## config.mk

```make
export PLATFORM = ihp-sg13g2
export DESIGN_NAME = jtbubl_sdram_bridge
export DESIGN_NICKNAME = d
export VERILOG_FILES = /design/src/rtl/jtbubl_sdram_bridge.sv
export SDC_FILE = /design/constraint.sdc
export NUM_CORES = 1
export LEC_CHECK = 0
export BUFFER_PORTS_ARGS = -buffer_cell sg13g2_buf_1
export CORE_ASPECT_RATIO = 0.6
export CORE_UTILIZATION = 59
export CTS_CLUSTER_DIAMETER = 200
export CTS_CLUSTER_SIZE = 5
export DETAILED_ROUTE_END_ITERATION = 10
export PLACE_DENSITY = 0.85
export SLEW_MARGIN = 40
export SYNTH_ARGS = -nofsm -noshare
export SYNTH_HDL_FRONTEND = slang
export SYNTH_SLANG_ARGS = --single-unit
```

## constraint.sdc

```tcl
create_clock -name clk -period 2.7 [get_ports clk]
set_input_delay 0.405 -clock clk [delete_from_list [all_inputs] [get_ports clk]]
set_output_delay 0.405 -clock clk [all_outputs]
set_load 0.02 [all_outputs]
```

## src/rtl/jtbubl_sdram_bridge.sv

```systemverilog
// Bridges ROM-slot reads (two 16-bit words) and download byte writes onto a single
// 16-bit SDRAM command port, inserting periodic refresh cycles.
module jtbubl_sdram_bridge #(
    parameter int REFRESH_PERIOD = 384,
    parameter int AW             = 22
) (
    input  logic          clk,
    input  logic          rst,
    input  logic          downloading,
    input  logic          sdram_req,
    input  logic [AW-1:0] sdram_addr,
    output logic          sdram_ack,
    output logic          data_rdy,
    output logic [31:0]   data_read,
    input  logic          refresh_en,
    input  logic          prog_we,
    input  logic [AW-1:0] prog_addr,
    input  logic [7:0]    prog_data,
    input  logic [1:0]    prog_mask,
    output logic          mem_req,
    output logic          mem_we,
    output logic [AW-1:0] mem_addr,
    output logic [15:0]   mem_din,
    output logic [1:0]    mem_dsn,
    output logic          mem_rfsh,
    input  logic          mem_done,
    input  logic [15:0]   mem_dout
);

    // state | meaning
    // IDLE  | arbitrate refresh / download write / ROM read
    // RD_LO | read low word at latched address
    // RD_HI | read high word at latched address + 1
    // WR    | download write of one byte pair
    // RFSH  | refresh cycle
    // DONE  | data_read presented with data_rdy
    typedef enum logic [2:0] {IDLE, RD_LO, RD_HI, WR, RFSH, DONE} state_t;

    localparam int            CW        = $clog2(REFRESH_PERIOD + 1);
    localparam logic [CW-1:0] RFSH_LAST = CW'(REFRESH_PERIOD - 1);

    state_t        state, state_nxt;
    logic [CW-1:0] rfsh_cnt;
    logic          rfsh_pend;
    logic          rfsh_clr;
    logic [AW-1:0] op_addr, op_addr_nxt;
    logic [7:0]    wr_data, wr_data_nxt;
    logic [1:0]    wr_mask, wr_mask_nxt;
    logic [15:0]   lo_word, lo_word_nxt;
    logic          sdram_ack_nxt, data_rdy_nxt;
    logic [31:0]   data_read_nxt;
    logic          mem_req_nxt, mem_we_nxt, mem_rfsh_nxt;
    logic [AW-1:0] mem_addr_nxt;
    logic [15:0]   mem_din_nxt;
    logic [1:0]    mem_dsn_nxt;

    // A wrap coinciding with refresh completion keeps the request pending.
    always_ff @(posedge clk) begin
        if (rst) begin
            rfsh_cnt  <= '0;
            rfsh_pend <= 1'b0;
        end else if (rfsh_cnt == RFSH_LAST) begin
            rfsh_cnt  <= '0;
            rfsh_pend <= 1'b1;
        end else begin
            rfsh_cnt <= rfsh_cnt + CW'(1);
            if (rfsh_clr) rfsh_pend <= 1'b0;
        end
    end

    always_ff @(posedge clk) begin
        if (rst) begin
            state     <= IDLE;
            op_addr   <= '0;
            wr_data   <= '0;
            wr_mask   <= 2'b11;
            lo_word   <= '0;
            sdram_ack <= 1'b0;
            data_rdy  <= 1'b0;
            data_read <= '0;
            mem_req   <= 1'b0;
            mem_we    <= 1'b0;
            mem_rfsh  <= 1'b0;
            mem_addr  <= '0;
            mem_din   <= '0;
            mem_dsn   <= 2'b11;
        end else begin
            state     <= state_nxt;
            op_addr   <= op_addr_nxt;
            wr_data   <= wr_data_nxt;
            wr_mask   <= wr_mask_nxt;
            lo_word   <= lo_word_nxt;
            sdram_ack <= sdram_ack_nxt;
            data_rdy  <= data_rdy_nxt;
            data_read <= data_read_nxt;
            mem_req   <= mem_req_nxt;
            mem_we    <= mem_we_nxt;
            mem_rfsh  <= mem_rfsh_nxt;
            mem_addr  <= mem_addr_nxt;
            mem_din   <= mem_din_nxt;
            mem_dsn   <= mem_dsn_nxt;
        end
    end

    // Each command state raises mem_req only while it is low, which guarantees the
    // idle cycle between the low and high read words.
    always_comb begin
        state_nxt     = state;
        op_addr_nxt   = op_addr;
        wr_data_nxt   = wr_data;
        wr_mask_nxt   = wr_mask;
        lo_word_nxt   = lo_word;
        sdram_ack_nxt = 1'b0;
        data_rdy_nxt  = 1'b0;
        data_read_nxt = data_read;
        mem_req_nxt   = mem_req;
        mem_we_nxt    = mem_we;
        mem_rfsh_nxt  = mem_rfsh;
        mem_addr_nxt  = mem_addr;
        mem_din_nxt   = mem_din;
        mem_dsn_nxt   = mem_dsn;
        rfsh_clr      = 1'b0;

        case (state)
            IDLE: begin
                if (rfsh_pend && (refresh_en || downloading)) begin
                    state_nxt = RFSH;
                end else if (downloading && prog_we) begin
                    state_nxt   = WR;
                    op_addr_nxt = prog_addr;
                    wr_data_nxt = prog_data;
                    wr_mask_nxt = prog_mask;
                end else if (sdram_req && !downloading) begin
                    state_nxt     = RD_LO;
                    op_addr_nxt   = sdram_addr;
                    sdram_ack_nxt = 1'b1;
                end
            end
            RD_LO: begin
                if (!mem_req) begin
                    mem_req_nxt  = 1'b1;
                    mem_we_nxt   = 1'b0;
                    mem_rfsh_nxt = 1'b0;
                    mem_addr_nxt = op_addr;
                    mem_dsn_nxt  = 2'b00;
                end else if (mem_done) begin
                    mem_req_nxt = 1'b0;
                    lo_word_nxt = mem_dout;
                    state_nxt   = RD_HI;
                end
            end
            RD_HI: begin
                if (!mem_req) begin
                    mem_req_nxt  = 1'b1;
                    mem_we_nxt   = 1'b0;
                    mem_rfsh_nxt = 1'b0;
                    mem_addr_nxt = op_addr + AW'(1);
                    mem_dsn_nxt  = 2'b00;
                end else if (mem_done) begin
                    mem_req_nxt   = 1'b0;
                    data_read_nxt = {mem_dout, lo_word};
                    data_rdy_nxt  = 1'b1;
                    state_nxt     = DONE;
                end
            end
            WR: begin
                if (!mem_req) begin
                    mem_req_nxt  = 1'b1;
                    mem_we_nxt   = 1'b1;
                    mem_rfsh_nxt = 1'b0;
                    mem_addr_nxt = op_addr;
                    mem_din_nxt  = {wr_data, wr_data};
                    mem_dsn_nxt  = wr_mask;
                end else if (mem_done) begin
                    mem_req_nxt   = 1'b0;
                    sdram_ack_nxt = 1'b1;
                    state_nxt     = IDLE;
                end
            end
            RFSH: begin
                if (!mem_req) begin
                    mem_req_nxt  = 1'b1;
                    mem_we_nxt   = 1'b0;
                    mem_rfsh_nxt = 1'b1;
                end else if (mem_done) begin
                    mem_req_nxt = 1'b0;
                    rfsh_clr    = 1'b1;
                    state_nxt   = IDLE;
                end
            end
            DONE: begin
                state_nxt = IDLE;
            end
            default: begin
                state_nxt = IDLE;
            end
        endcase
    end

endmodule

```

==> results by group, run 1 <==
CTS
  • CTS root buffer: buf_8
  • Clk Latency, worst-skew pair: 360 ps
  • Postcts setup bufs: 0
  • Cts bufs inserted: 49
  • CTS tree: done
  • CTS sink cnt: 130
  • # resized after CTS: 0
  • CTS Buffer Depth: 3
  • CTS Hold Bufs: 0
  • H-tree levels: 5
  • Reg clk slew, reported paths: 20 ps

Synth
  • Yosys top cell by area: dfrbpq_1
  • Cells after synthesis: 671
  • Distinct cells, synth: 28
  • Synth area leaders: dfrbpq_1 (56%), nand2_1 (9.7%), a21oi_1 (7.1%)
  • Proportion of synthesized chip area in sequential cells: 56.3%
  • Dominant synthesized flop cell: dfrbpq_1
  • FF+latch count, synth: 130
  • Synth warn: 1
  • Post-synth top area share: 56.3%
  • Avg Inst Size Synth: 16.9 um2
  • Most frequent cell after synthesis: nand2_1
  • Synth top cells by count: nand2_1 (151), dfrbpq_1 (130), a21oi_1 (89)
  • Cell Area, Synth: 0.0113 mm2

Global route
  • Pin count of the biggest net entering global routing: 17
  • Tot GR Track Use: 10.8%
  • Total grt overflow: 0
  • First-pass GRT wire length: 38,100 um
  • Vias in the first global route: 5,768
  • Initial antenna violation count: 0

Floorplan
  • Rows: 28
  • Die height: 142 um
  • Io pins: 154
  • Starting Density: 59.9%
  • CORE AREA: 0.0189 mm2
  • Die footprint: 0.0304 mm2
  • Die Wd: 214 um
  • Tap Count: 0

Route
  • Wl on Metal2: 12,600 um
  • DRT iter0 DRCs: 286
  • Avg WL per Cell: 24.1 um
  • Wire length on Metal3: 10,800 um
  • Vias: 5,432
  • ANT nets after route: 0
  • Via density: 5.43
  • Total wire length: 24,100 um
  • Metal4 WL: 745 um
  • Detailed-route DRC error count: 0
  • DRT Pass-1 Iters: 4

STA
  • Unrepaired setup endpoints after global routing: false
  • Slew Limit Fails: 0
  • Final period util: 60.4%
  • Final setup violation count: 0
  • Setup tns final: 0 ps
  • Fmax: 613 MHz
  • Final worst slack: 1070 ps
  • Final min period: 1630 ps
  • Least-Margin Pin Slew: 380 ps
  • Hold_ws: 217 ps
  • Worst Skew: 6.98 ps
  • Number of hold violations in the final report: 0
  • Max-fanout violation count: 1
  • Max-slew headroom: 84.8%

Finish
  • Layout area overhead: 30.5%
  • # diodes: 0
  • Fraction of layout cells with a size suffix above 1: 5.39%
  • Final core occ: 78.2%
  • Non-filler cells, final: 1,001
  • Design area: 0.0148 mm2
  • Nets: 1,078

Worst setup path
  • WS Path Type: reg -> reg
  • Endpoint required time on the critical path: 2940 ps
  • Crit. End Element: register
  • Crit Path Max Fanout: 8
  • CP startpoint kind: register
  • Data arrival, critical path: 1870 ps

Outcome
  • Outcome: complete, but fails checks
  • Failing checks: fanout limit

Place
  • Port buffer count: 153
  • Detailed placement HPWL: 18,500 um
  • Placed cells: 950
  • Pre-CTS setup slack: 915 ps
  • DP Area: 0.0133 mm2
  • Gpl congestion: 0.570

Power
  • Tot Pwr: 6.47 mW
  • Worst vdd ir: 6810 uV
  • Pwr/cell area: 438 mW/mm2
  • Pleak: 352 nW

Run
  • Maxcap violations: 0

Hold path
  • Hold Path Class: in -> reg
[path summary, 6_finish.rpt]
| check | cells after the start | start | endpoint | slack (ps) |
|---|---|---|---|---|
| worst max-delay path | 6 | mem_req$_SDFFE_PP0P_ | mem_addr[11]$_SDFFE_PP0P_ | 1070 |
| worst min-delay path | 3 | prog_data[5] | wr_data[5]$_SDFFE_PP0P_ | 220 |
| worst max register to register | 6 | mem_req$_SDFFE_PP0P_ | mem_addr[11]$_SDFFE_PP0P_ | 1070 |
| worst min register to register | 2 | wr_data[1]$_SDFFE_PP0P_ | mem_din[9]$_SDFFE_PP0P_ | 290 |
[placed cells by master (no fill, tap or decap), drive strengths merged]
cell | Yosys | routed
a21oi | 89 | 89
a22oi | 4 | 4
and2 | 11 | 11
and3 | 2 | 2
and4 | 6 | 6
buf | 59 | 258
dfrbpq | 130 | 130
inv | 3 | 5
mux2 | 23 | 23
nand2 | 151 | 151
nand2b | 5 | 5
nand3 | 17 | 17
nand3b | 1 | 1
nand4 | 7 | 7
nor2 | 66 | 66
nor2b | 5 | 5
nor3 | 31 | 31
nor4 | 2 | 2
o21ai | 28 | 28
or2 | 2 | 2
tiehi | 1 | 130
xnor2 | 7 | 7
xor2 | 21 | 21
[layer usage]
layer	vias to the layer above	global-route usage, %	share of wire, %
Metal1	2871	-	-
Metal2	2438	26.6	52
Metal3	121	17.4	45
Metal4	2	0.239	3.1
Metal5	-	0	0.050
[worst max-delay path: stages, from the launching register on]
cell	delay (ps)
dfrbpq_1	240
nor2_1	260
nor2b_1	400
buf_1	230
buf_1	190
o21ai_1	100
a21oi_1	80
[cell type report]
type | count | area (um2)
inverters | 3 | 16.3
multi-input cells | 478 | 4410
clock buffers | 49 | 1500
clock inverters | 2 | 10.9
tie cells | 130 | 943
fillers | 779 | 4130
flip-flops and latches | 130 | 6370
repair buffers | 209 | 1520
[flip-flops by register name, summed over array words and instances, names as in the netlist, 3 cells and up]
name and cells:
data_read 32, mem_addr 22, op_addr 22, lo_word 16
rfsh_cnt 9, mem_din 8, wr_data 8, state 3
[report_power, final]
part           total (mW)  internal, mW  switching, mW
Combinational       0.905         0.324          0.581
Clock                2.45          1.75          0.699
Sequential           3.11          2.97          0.141
[kinds of logic (layout without fill, tap and decap cells)]
| logic type | Yosys count | count (layout) | synth area share, % |
|---|---|---|---|
| AO/OA/AOI/OAI | 121 | 121 | 9.76 |
| XOR/XNOR | 28 | 28 | 3.59 |
| buffers and inverters | 62 | 263 | 4.71 |
| flip-flops | 130 | 130 | 56.3 |
| multiplexers | 23 | 23 | 3.69 |
| other | 1 | 130 | 0.0641 |
| AND/OR/NAND/NOR | 306 | 306 | 21.9 |
(Power assumes the default switching activity.)
==> run 2, diff against run 1 <==
--- a/config.mk
+++ b/config.mk
@@ -5,13 +5,14 @@
 export SDC_FILE = /design/constraint.sdc
 export NUM_CORES = 1
 export LEC_CHECK = 0
+export ABC_AREA = 1
 export BUFFER_PORTS_ARGS = -buffer_cell sg13g2_buf_1
 export CORE_ASPECT_RATIO = 0.6
-export CORE_UTILIZATION = 59
+export CORE_UTILIZATION = 49
 export CTS_CLUSTER_DIAMETER = 200
 export CTS_CLUSTER_SIZE = 5
 export DETAILED_ROUTE_END_ITERATION = 10
-export PLACE_DENSITY = 0.85
+export PLACE_DENSITY = 0.75
 export SLEW_MARGIN = 40
 export SYNTH_ARGS = -nofsm -noshare
 export SYNTH_HDL_FRONTEND = slang
==> constraint.sdc (replaced) <==
create_clock -name clk -period 1.4 [get_ports clk]
set_input_delay 0.21 -clock clk [delete_from_list [all_inputs] [get_ports clk]]
set_output_delay 0.21 -clock clk [all_outputs]
set_load 0.02 [all_outputs]
==> run 2 against run 1 <==
The run ends with fanout limit, setup timing unresolved. Critical path depth rose by 8. First-iteration DRC count fell by 12%. Global-route usage fell by 1.9 points. Worst setup slack got worse by 1300 ps. Critical endpoint is now mem_addr[18]$_SDFFE_PP0P_.
==> results by group, run 2 <==
Outcome
  • Outcome: complete, but fails checks
  • Failing checks: fanout limit, setup timing

Hold path
  • Hold Path Class: in -> reg

Floorplan
  • CORE AREA: 0.0218 mm2
  • Starting Density: 50.0%
  • Rows: 30
  • Die height: 150 um
  • Tap Count: 0
  • Io pins: 154
  • Die footprint: 0.0342 mm2
  • Die Wd: 227 um

Route
  • Vias: 5,366
  • Detailed-route DRC error count: 0
  • Via density: 5.09
  • Wire length on Metal3: 10,500 um
  • ANT nets after route: 0
  • Metal4 WL: 380 um
  • Wl on Metal2: 11,500 um
  • Total wire length: 22,500 um
  • Avg WL per Cell: 21.3 um
  • DRT Pass-1 Iters: 4
  • DRT iter0 DRCs: 252

Finish
  • Most frequent cells in the layout: buf_1 (233), a21oi_1 (143), tiehi (130)
  • Most common cell after layout, fill and taps aside: buf_1
  • Largest register FFs: 32
  • Biggest regs: data_read (32), mem_addr (22), op_addr (22)
  • # diodes: 0
  • Final core occ: 68.7%
  • Largest Register: data_read
  • Nets: 1,131
  • FF/Latch Area: 0.00637 mm2
  • Layout area overhead: 37.5%
  • Fraction of layout cells with a size suffix above 1: 9.39%
  • Filler Cells Inserted: 1,015
  • Multi-input logic area: 0.00363 mm2

Worst setup path
  • Crit. End Element: register
  • Crit Path Max Fanout: 6
  • CP startpoint kind: register
  • Endpoint required time on the critical path: 1630 ps
  • Data arrival, critical path: 1840 ps
  • WS Path Type: reg -> reg

Synth
  • FF+latch count, synth: 130
  • Synth warn: 1
  • Distinct cells, synth: 27
  • Synth area leaders: dfrbpq_1 (59%), a21oi_1 (12%), o21ai_1 (10%)
  • Cell Area, Synth: 0.0109 mm2
  • Synth top cells by count: a21oi_1 (144), dfrbpq_1 (130), o21ai_1 (120)
  • Cells after synthesis: 668
  • Yosys top cell by area: dfrbpq_1
  • Avg Inst Size Synth: 16.3 um2
  • Dominant synthesized flop cell: dfrbpq_1
  • Proportion of synthesized chip area in sequential cells: 58.5%
  • Post-synth top area share: 58.5%
  • Most frequent cell after synthesis: a21oi_1

Place
  • Detailed placement HPWL: 17,100 um
  • Port buffer count: 153
  • Gpl congestion: 0.561
  • Pre-CTS setup slack: -259 ps

STA
  • Slew Limit Fails: 0
  • Max-fanout violation count: 1
  • Unrepaired setup endpoints after global routing: true
  • Final min period: 1600 ps
  • Worst Skew: 9.04 ps
  • Final setup violation count: 11
  • Max-slew headroom: 91.1%
  • Fmax: 625 MHz
  • Final worst slack: -201 ps
  • Least-Margin Pin Slew: 222 ps
  • Number of hold violations in the final report: 0
  • Final period util: 114%

CTS
  • Reg clk slew, reported paths: 20 ps
  • Clk Latency, worst-skew pair: 360 ps
  • Cts bufs inserted: 49
  • CTS Buffer Depth: 3
  • CTS root buffer: buf_8
  • CTS tree: done
  • CTS Hold Bufs: 0
  • CTS sink cnt: 130
  • H-tree levels: 5

Power
  • Worst vdd ir: 28,800 uV
  • Pwr/cell area: 878 mW/mm2
  • Pleak: 526 nW

Global route
  • Total grt overflow: 0
  • Vias in the first global route: 5,716
  • Initial antenna violation count: 0
  • Pin count of the biggest net entering global routing: 17
  • Tot GR Track Use: 8.93%
  • First-pass GRT wire length: 35,500 um

Run
  • Maxcap violations: 0
==> run 2: changes by cell type after synthesis, sizes merged, moves of 4 or more <==
cell   previous run  this run
a21oi            89       144
and2             11         1
and4              6         0
buf              59        51
inv               3        95
mux2             23         0
nand2           151        28
nand3            17         5
nand4             7         3
nor2             66        23
nor2b             5        26
nor3             31        18
o21ai            28       120
xor2             21         3
==> run 2: cell families after synthesis <==
family	share of synthesized area, %
buffers and inverters	8.39
and+or+nand+nor	9.19
xor gates and xnor gates	1.60
other	0.0667
AOI/OAI and AO/OA	22.2
DFF	58.5
==> run 2: where the power goes <==
group | internal, mW | switching (mW) | total, mW
registers | 6.07 | 0.306 | 6.38
clock network | 3.38 | 1.36 | 4.74
logic | 0.716 | 1.30 | 2.02
total | 10.2 | 2.97 | 13.1
==> run 2: area by class of cell <==
cell class              instances  share of cell area, %
tie cells                     130                   6.31
flip-flops and latches        130                   42.6
clock buffers                  49                   10.1
repair buffers                257                   13.2
clock inverters                 2                 0.0728
multi-input cells             391                   24.3
inverters                      95                   3.51
==> run 2: per-stage QoR <==
step	std cells	instance area, um2	power, mW	hold slack (ps)	setup TNS (ps)
global route	1054	15000	13.7	0.302	-3260
floorplan	797	11800	7.60	246	-3420
CTS	1064	15000	13.2	2.38	-2240
global placement	988	13200	8.35	257	-787
finish	1054	15000	13.1	17.8	-1580
detailed placement	988	13200	8.39	259	-1690
==> run 2: critical path, stage by stage, from the launching register on <==
cell and delay, ps:
dfrbpq_2 180, nor2_2 60, nand4_1 90, buf_2 110
nor3_2 80, nand4_1 150, nor3_2 110, nand3_1 100
buf_4 100, nor3_2 110, buf_8 110, buf_2 80
nand2_2 40, xor2_1 100, a21oi_1 60
==> run 2: worst paths after layout <==
path | from | to | slack, ps | cells after the start
max | state[2]$_SDFFE_PP0P_ | mem_addr[18]$_SDFFE_PP0P_ | -200 | 14
min | prog_data[3] | wr_data[3]$_SDFFE_PP0P_ | 20 | 3
max reg2reg | state[2]$_SDFFE_PP0P_ | mem_addr[18]$_SDFFE_PP0P_ | -200 | 14
min reg2reg | rfsh_cnt[0]$_SDFF_PP0_ | rfsh_cnt[0]$_SDFF_PP0_ | 260 | 1
==> run 2: routing by layer <==
metal   share of wire [%]  track usage, %  vias to the layer above
Metal1                  -               -                     2954
Metal2                 51            21.3                     2323
Metal3                 47            15.1                       87
Metal4                1.7          0.0665                        2
Metal5              0.013               0                        -
==> run 2: timing repair <==
action	CTS	global route
setup buffers	25	5
pin swaps	3	3
setup endpoints to repair	10	52
cloned	0	0
resized for setup	5	17
==> run 3, diff against run 2 <==
--- a/config.mk
+++ b/config.mk
@@ -8,11 +8,12 @@
 export ABC_AREA = 1
 export BUFFER_PORTS_ARGS = -buffer_cell sg13g2_buf_1
 export CORE_ASPECT_RATIO = 0.6
-export CORE_UTILIZATION = 49
+export CORE_UTILIZATION = 50
+export CTS_BUF_LIST = sg13g2_buf_4 sg13g2_buf_8
 export CTS_CLUSTER_DIAMETER = 200
 export CTS_CLUSTER_SIZE = 5
 export DETAILED_ROUTE_END_ITERATION = 10
-export PLACE_DENSITY = 0.75
+export PLACE_DENSITY = 0.77
 export SLEW_MARGIN = 40
 export SYNTH_ARGS = -nofsm -noshare
 export SYNTH_HDL_FRONTEND = slang
==> run 3 against run 2 <==
Total power fell by 7.8%. Cell area decreased by 2.2%. Critical path depth stayed put. Sequential power about the same. Critical path type unchanged. The run still ends with fanout limit, setup timing unresolved. Critical endpoint is now mem_addr[21]$_SDFFE_PP0P_. Largest cell class unchanged. Combinational power barely moved. Count of clock-buffer cells in the layout stayed put. Via count decreased by 1.5%. Global-route usage down 0.14 points. Non-clock buffer count up 5. Worst setup slack better by 16 ps.
==> results by group, run 3 (synthesis results as in run 2) <==
Power
  • Worst vdd ir: 8590 uV
  • Pint: 9.35 mW
  • Net switching power: 2.76 mW
  • Pleak: 472 nW
  • Reg power frac: 52.6%
  • Clk network pwr share: 30.9%
  • Switching Fraction: 22.8%
  • Pwr/cell area: 828 mW/mm2
  • Tot Pwr: 12.1 mW
  • Combinational fraction of design power: 16.5%

Floorplan
  • Die Wd: 225 um
  • Die footprint: 0.0337 mm2
  • Io pins: 154
  • Die height: 149 um
  • CORE AREA: 0.0208 mm2
  • Tap Count: 0
  • Starting Density: 52.2%
  • Rows: 29

Route
  • Vias: 5,285
  • Avg WL per Cell: 20.4 um
  • Wl on Metal2: 11,200 um
  • Via density: 4.99
  • Metal4 WL: 239 um
  • ANT nets after route: 0
  • Wire length on Metal3: 10,200 um
  • Total wire length: 21,600 um
  • Detailed-route DRC error count: 0
  • DRT Pass-1 Iters: 4
  • DRT iter0 DRCs: 250

STA
  • Unrepaired setup endpoints after global routing: true
  • Slew Limit Fails: 0
  • Max-slew headroom: 91.8%
  • Final min period: 1580 ps
  • Setup tns final: -1440 ps
  • Least-Margin Pin Slew: 205 ps
  • Final worst slack: -185 ps
  • Final setup violation count: 11
  • Max-fanout violation count: 1
  • Worst Skew: 9.62 ps
  • Final period util: 113%
  • Number of hold violations in the final report: 0
  • Fmax: 631 MHz

Worst setup path
  • Worst reg2reg path depth: 14
  • Endpoint required time on the critical path: 1580 ps
  • Worst setup path start: state[2]$_SDFFE_PP0P_
  • Crit Path Max Fanout: 6
  • Crit. End Element: register
  • Cell mode on critical path: nor3_2
  • WS Path Type: reg -> reg
  • R2r startpoint: state[2]$_SDFFE_PP0P_
  • CP max stage cell: dfrbpq_1
  • Data arrival, critical path: 1760 ps
  • CP startpoint kind: register
  • Setup crit end: mem_addr[21]$_SDFFE_PP0P_
  • Flop2flop setup slack: -180 ps
  • Critical Path Max Stage Delay: 180 ps
  • Critical path, cell by cell: nor2_2, nand4_1, nor3_2, nand4_1, nor3_2, nand3_1, buf_4, nor3_2, buf_8, nand3_1, nand2_1, nand2_2, nor2b_2, nor2b_2
  • Worst R2R End: mem_addr[21]$_SDFFE_PP0P_

CTS
  • H-tree levels: 5
  • CTS Buffer Depth: 3
  • CTS tree: done
  • CTS sink cnt: 130
  • Reg clk slew, reported paths: 20 ps
  • Cts bufs inserted: 49
  • CTS root buffer: buf_8
  • CTS Hold Bufs: 0
  • Clk Latency, worst-skew pair: 300 ps

Finish
  • FF/Latch Area: 0.00637 mm2
  • Largest register FFs: 32
  • Most common cell after layout, fill and taps aside: buf_1
  • Final core occ: 70.2%
  • Filler Cells Inserted: 1,010
  • Fraction of layout cells with a size suffix above 1: 8.22%
  • # diodes: 0
  • Most frequent cells in the layout: buf_1 (242), a21oi_1 (143), dfrbpq_1 (130), tiehi (130), o21ai_1 (120)
  • Biggest regs: data_read (32), mem_addr (22), op_addr (22)
  • Non-filler cells, final: 1,059
  • Largest Register: data_read
  • Multi-input logic area: 0.00361 mm2
  • Nets: 1,136
  • Layout area overhead: 34.4%

Place
  • Pre-CTS setup slack: -197 ps
  • Gpl congestion: 0.528
  • Port buffer count: 153
  • Detailed placement HPWL: 17,300 um
  • Placed cells: 1,003

Outcome
  • Failing checks: fanout limit, setup timing
  • Outcome: complete, but fails checks

Hold path
  • Hold wc startpoint: prog_data[4]
  • Hold Path Class: in -> reg

Global route
  • Vias in the first global route: 5,699
  • Pin count of the biggest net entering global routing: 17
  • Tot GR Track Use: 8.79%
  • Total grt overflow: 0
  • Initial antenna violation count: 0
  • First-pass GRT wire length: 34,900 um

Run
  • Maxcap violations: 0
run 3: changes by cell type in the layout (fill, tap and decap cells not counted), sizes merged:
cell / delta
buf: +5
run 3: worst min-delay path by stage:
stage,cells past startpoint,to
floorplan,1,rfsh_cnt[0]$_SDFF_PP0_
global placement,1,rfsh_cnt[0]$_SDFF_PP0_
detailed placement,1,rfsh_cnt[0]$_SDFF_PP0_
CTS,3,wr_data[1]$_SDFFE_PP0P_
global route,3,wr_data[7]$_SDFFE_PP0P_
finish,3,wr_data[4]$_SDFFE_PP0P_
run 3: power by group through the flow:
| stage | clock (mW) | sequential (mW) | combinational [mW] |
|---|---|---|---|
| after floorplan | 0 | 6.60 | 1.00 |
| after global placement | 0 | 6.40 | 1.96 |
| after detailed placement | 0 | 6.41 | 1.99 |
| after CTS | 3.79 | 6.38 | 2.01 |
| after global routing | 4.00 | 6.43 | 2.26 |
| final | 3.74 | 6.37 | 2.00 |
run 3: per-stage QoR:
stage / instance area, um2 / hold slack, ps
6_report: 14600 / 75.6
5_1_grt: 14600 / 55.0
4_1_cts: 14600 / 55.3
3_5_place_dp: 13400 / 259
3_3_place_gp: 13400 / 259
2_1_floorplan: 11800 / 246
run 3: worst max-delay path: cells and delay by family, from the launching register on:
family        cells  cell delay, ps
buf+inv           2             220
flops             1             180
simple gates     12            1080
run 3: layout make-up:
class,instances,area share (%)
Inverter,95,3.58
Tie cell,130,6.45
Clock buffer,49,7.90
Sequential cell,130,43.5
Multi-Input combinational cell,391,24.7
Timing Repair Buffer,262,13.8
Clock inverter,2,0.0744
run 3: timing repair:
item / in CTS / in global routing
gates resized for setup: 1 / 8
pin swaps: 2 / 2
endpoints found under the hold margin: 0 / 0
setup buffers: 3 / 3
setup endpoints to repair: 11 / 22
run 3: routing by layer:
layer   up-vias  share of wire, %  GRT usage, %
Metal1     2958                 -             -
Metal2     2276                52          20.9
Metal3       51                47          15.0
Metal4        0               1.1             0
Metal5        -                 0             0
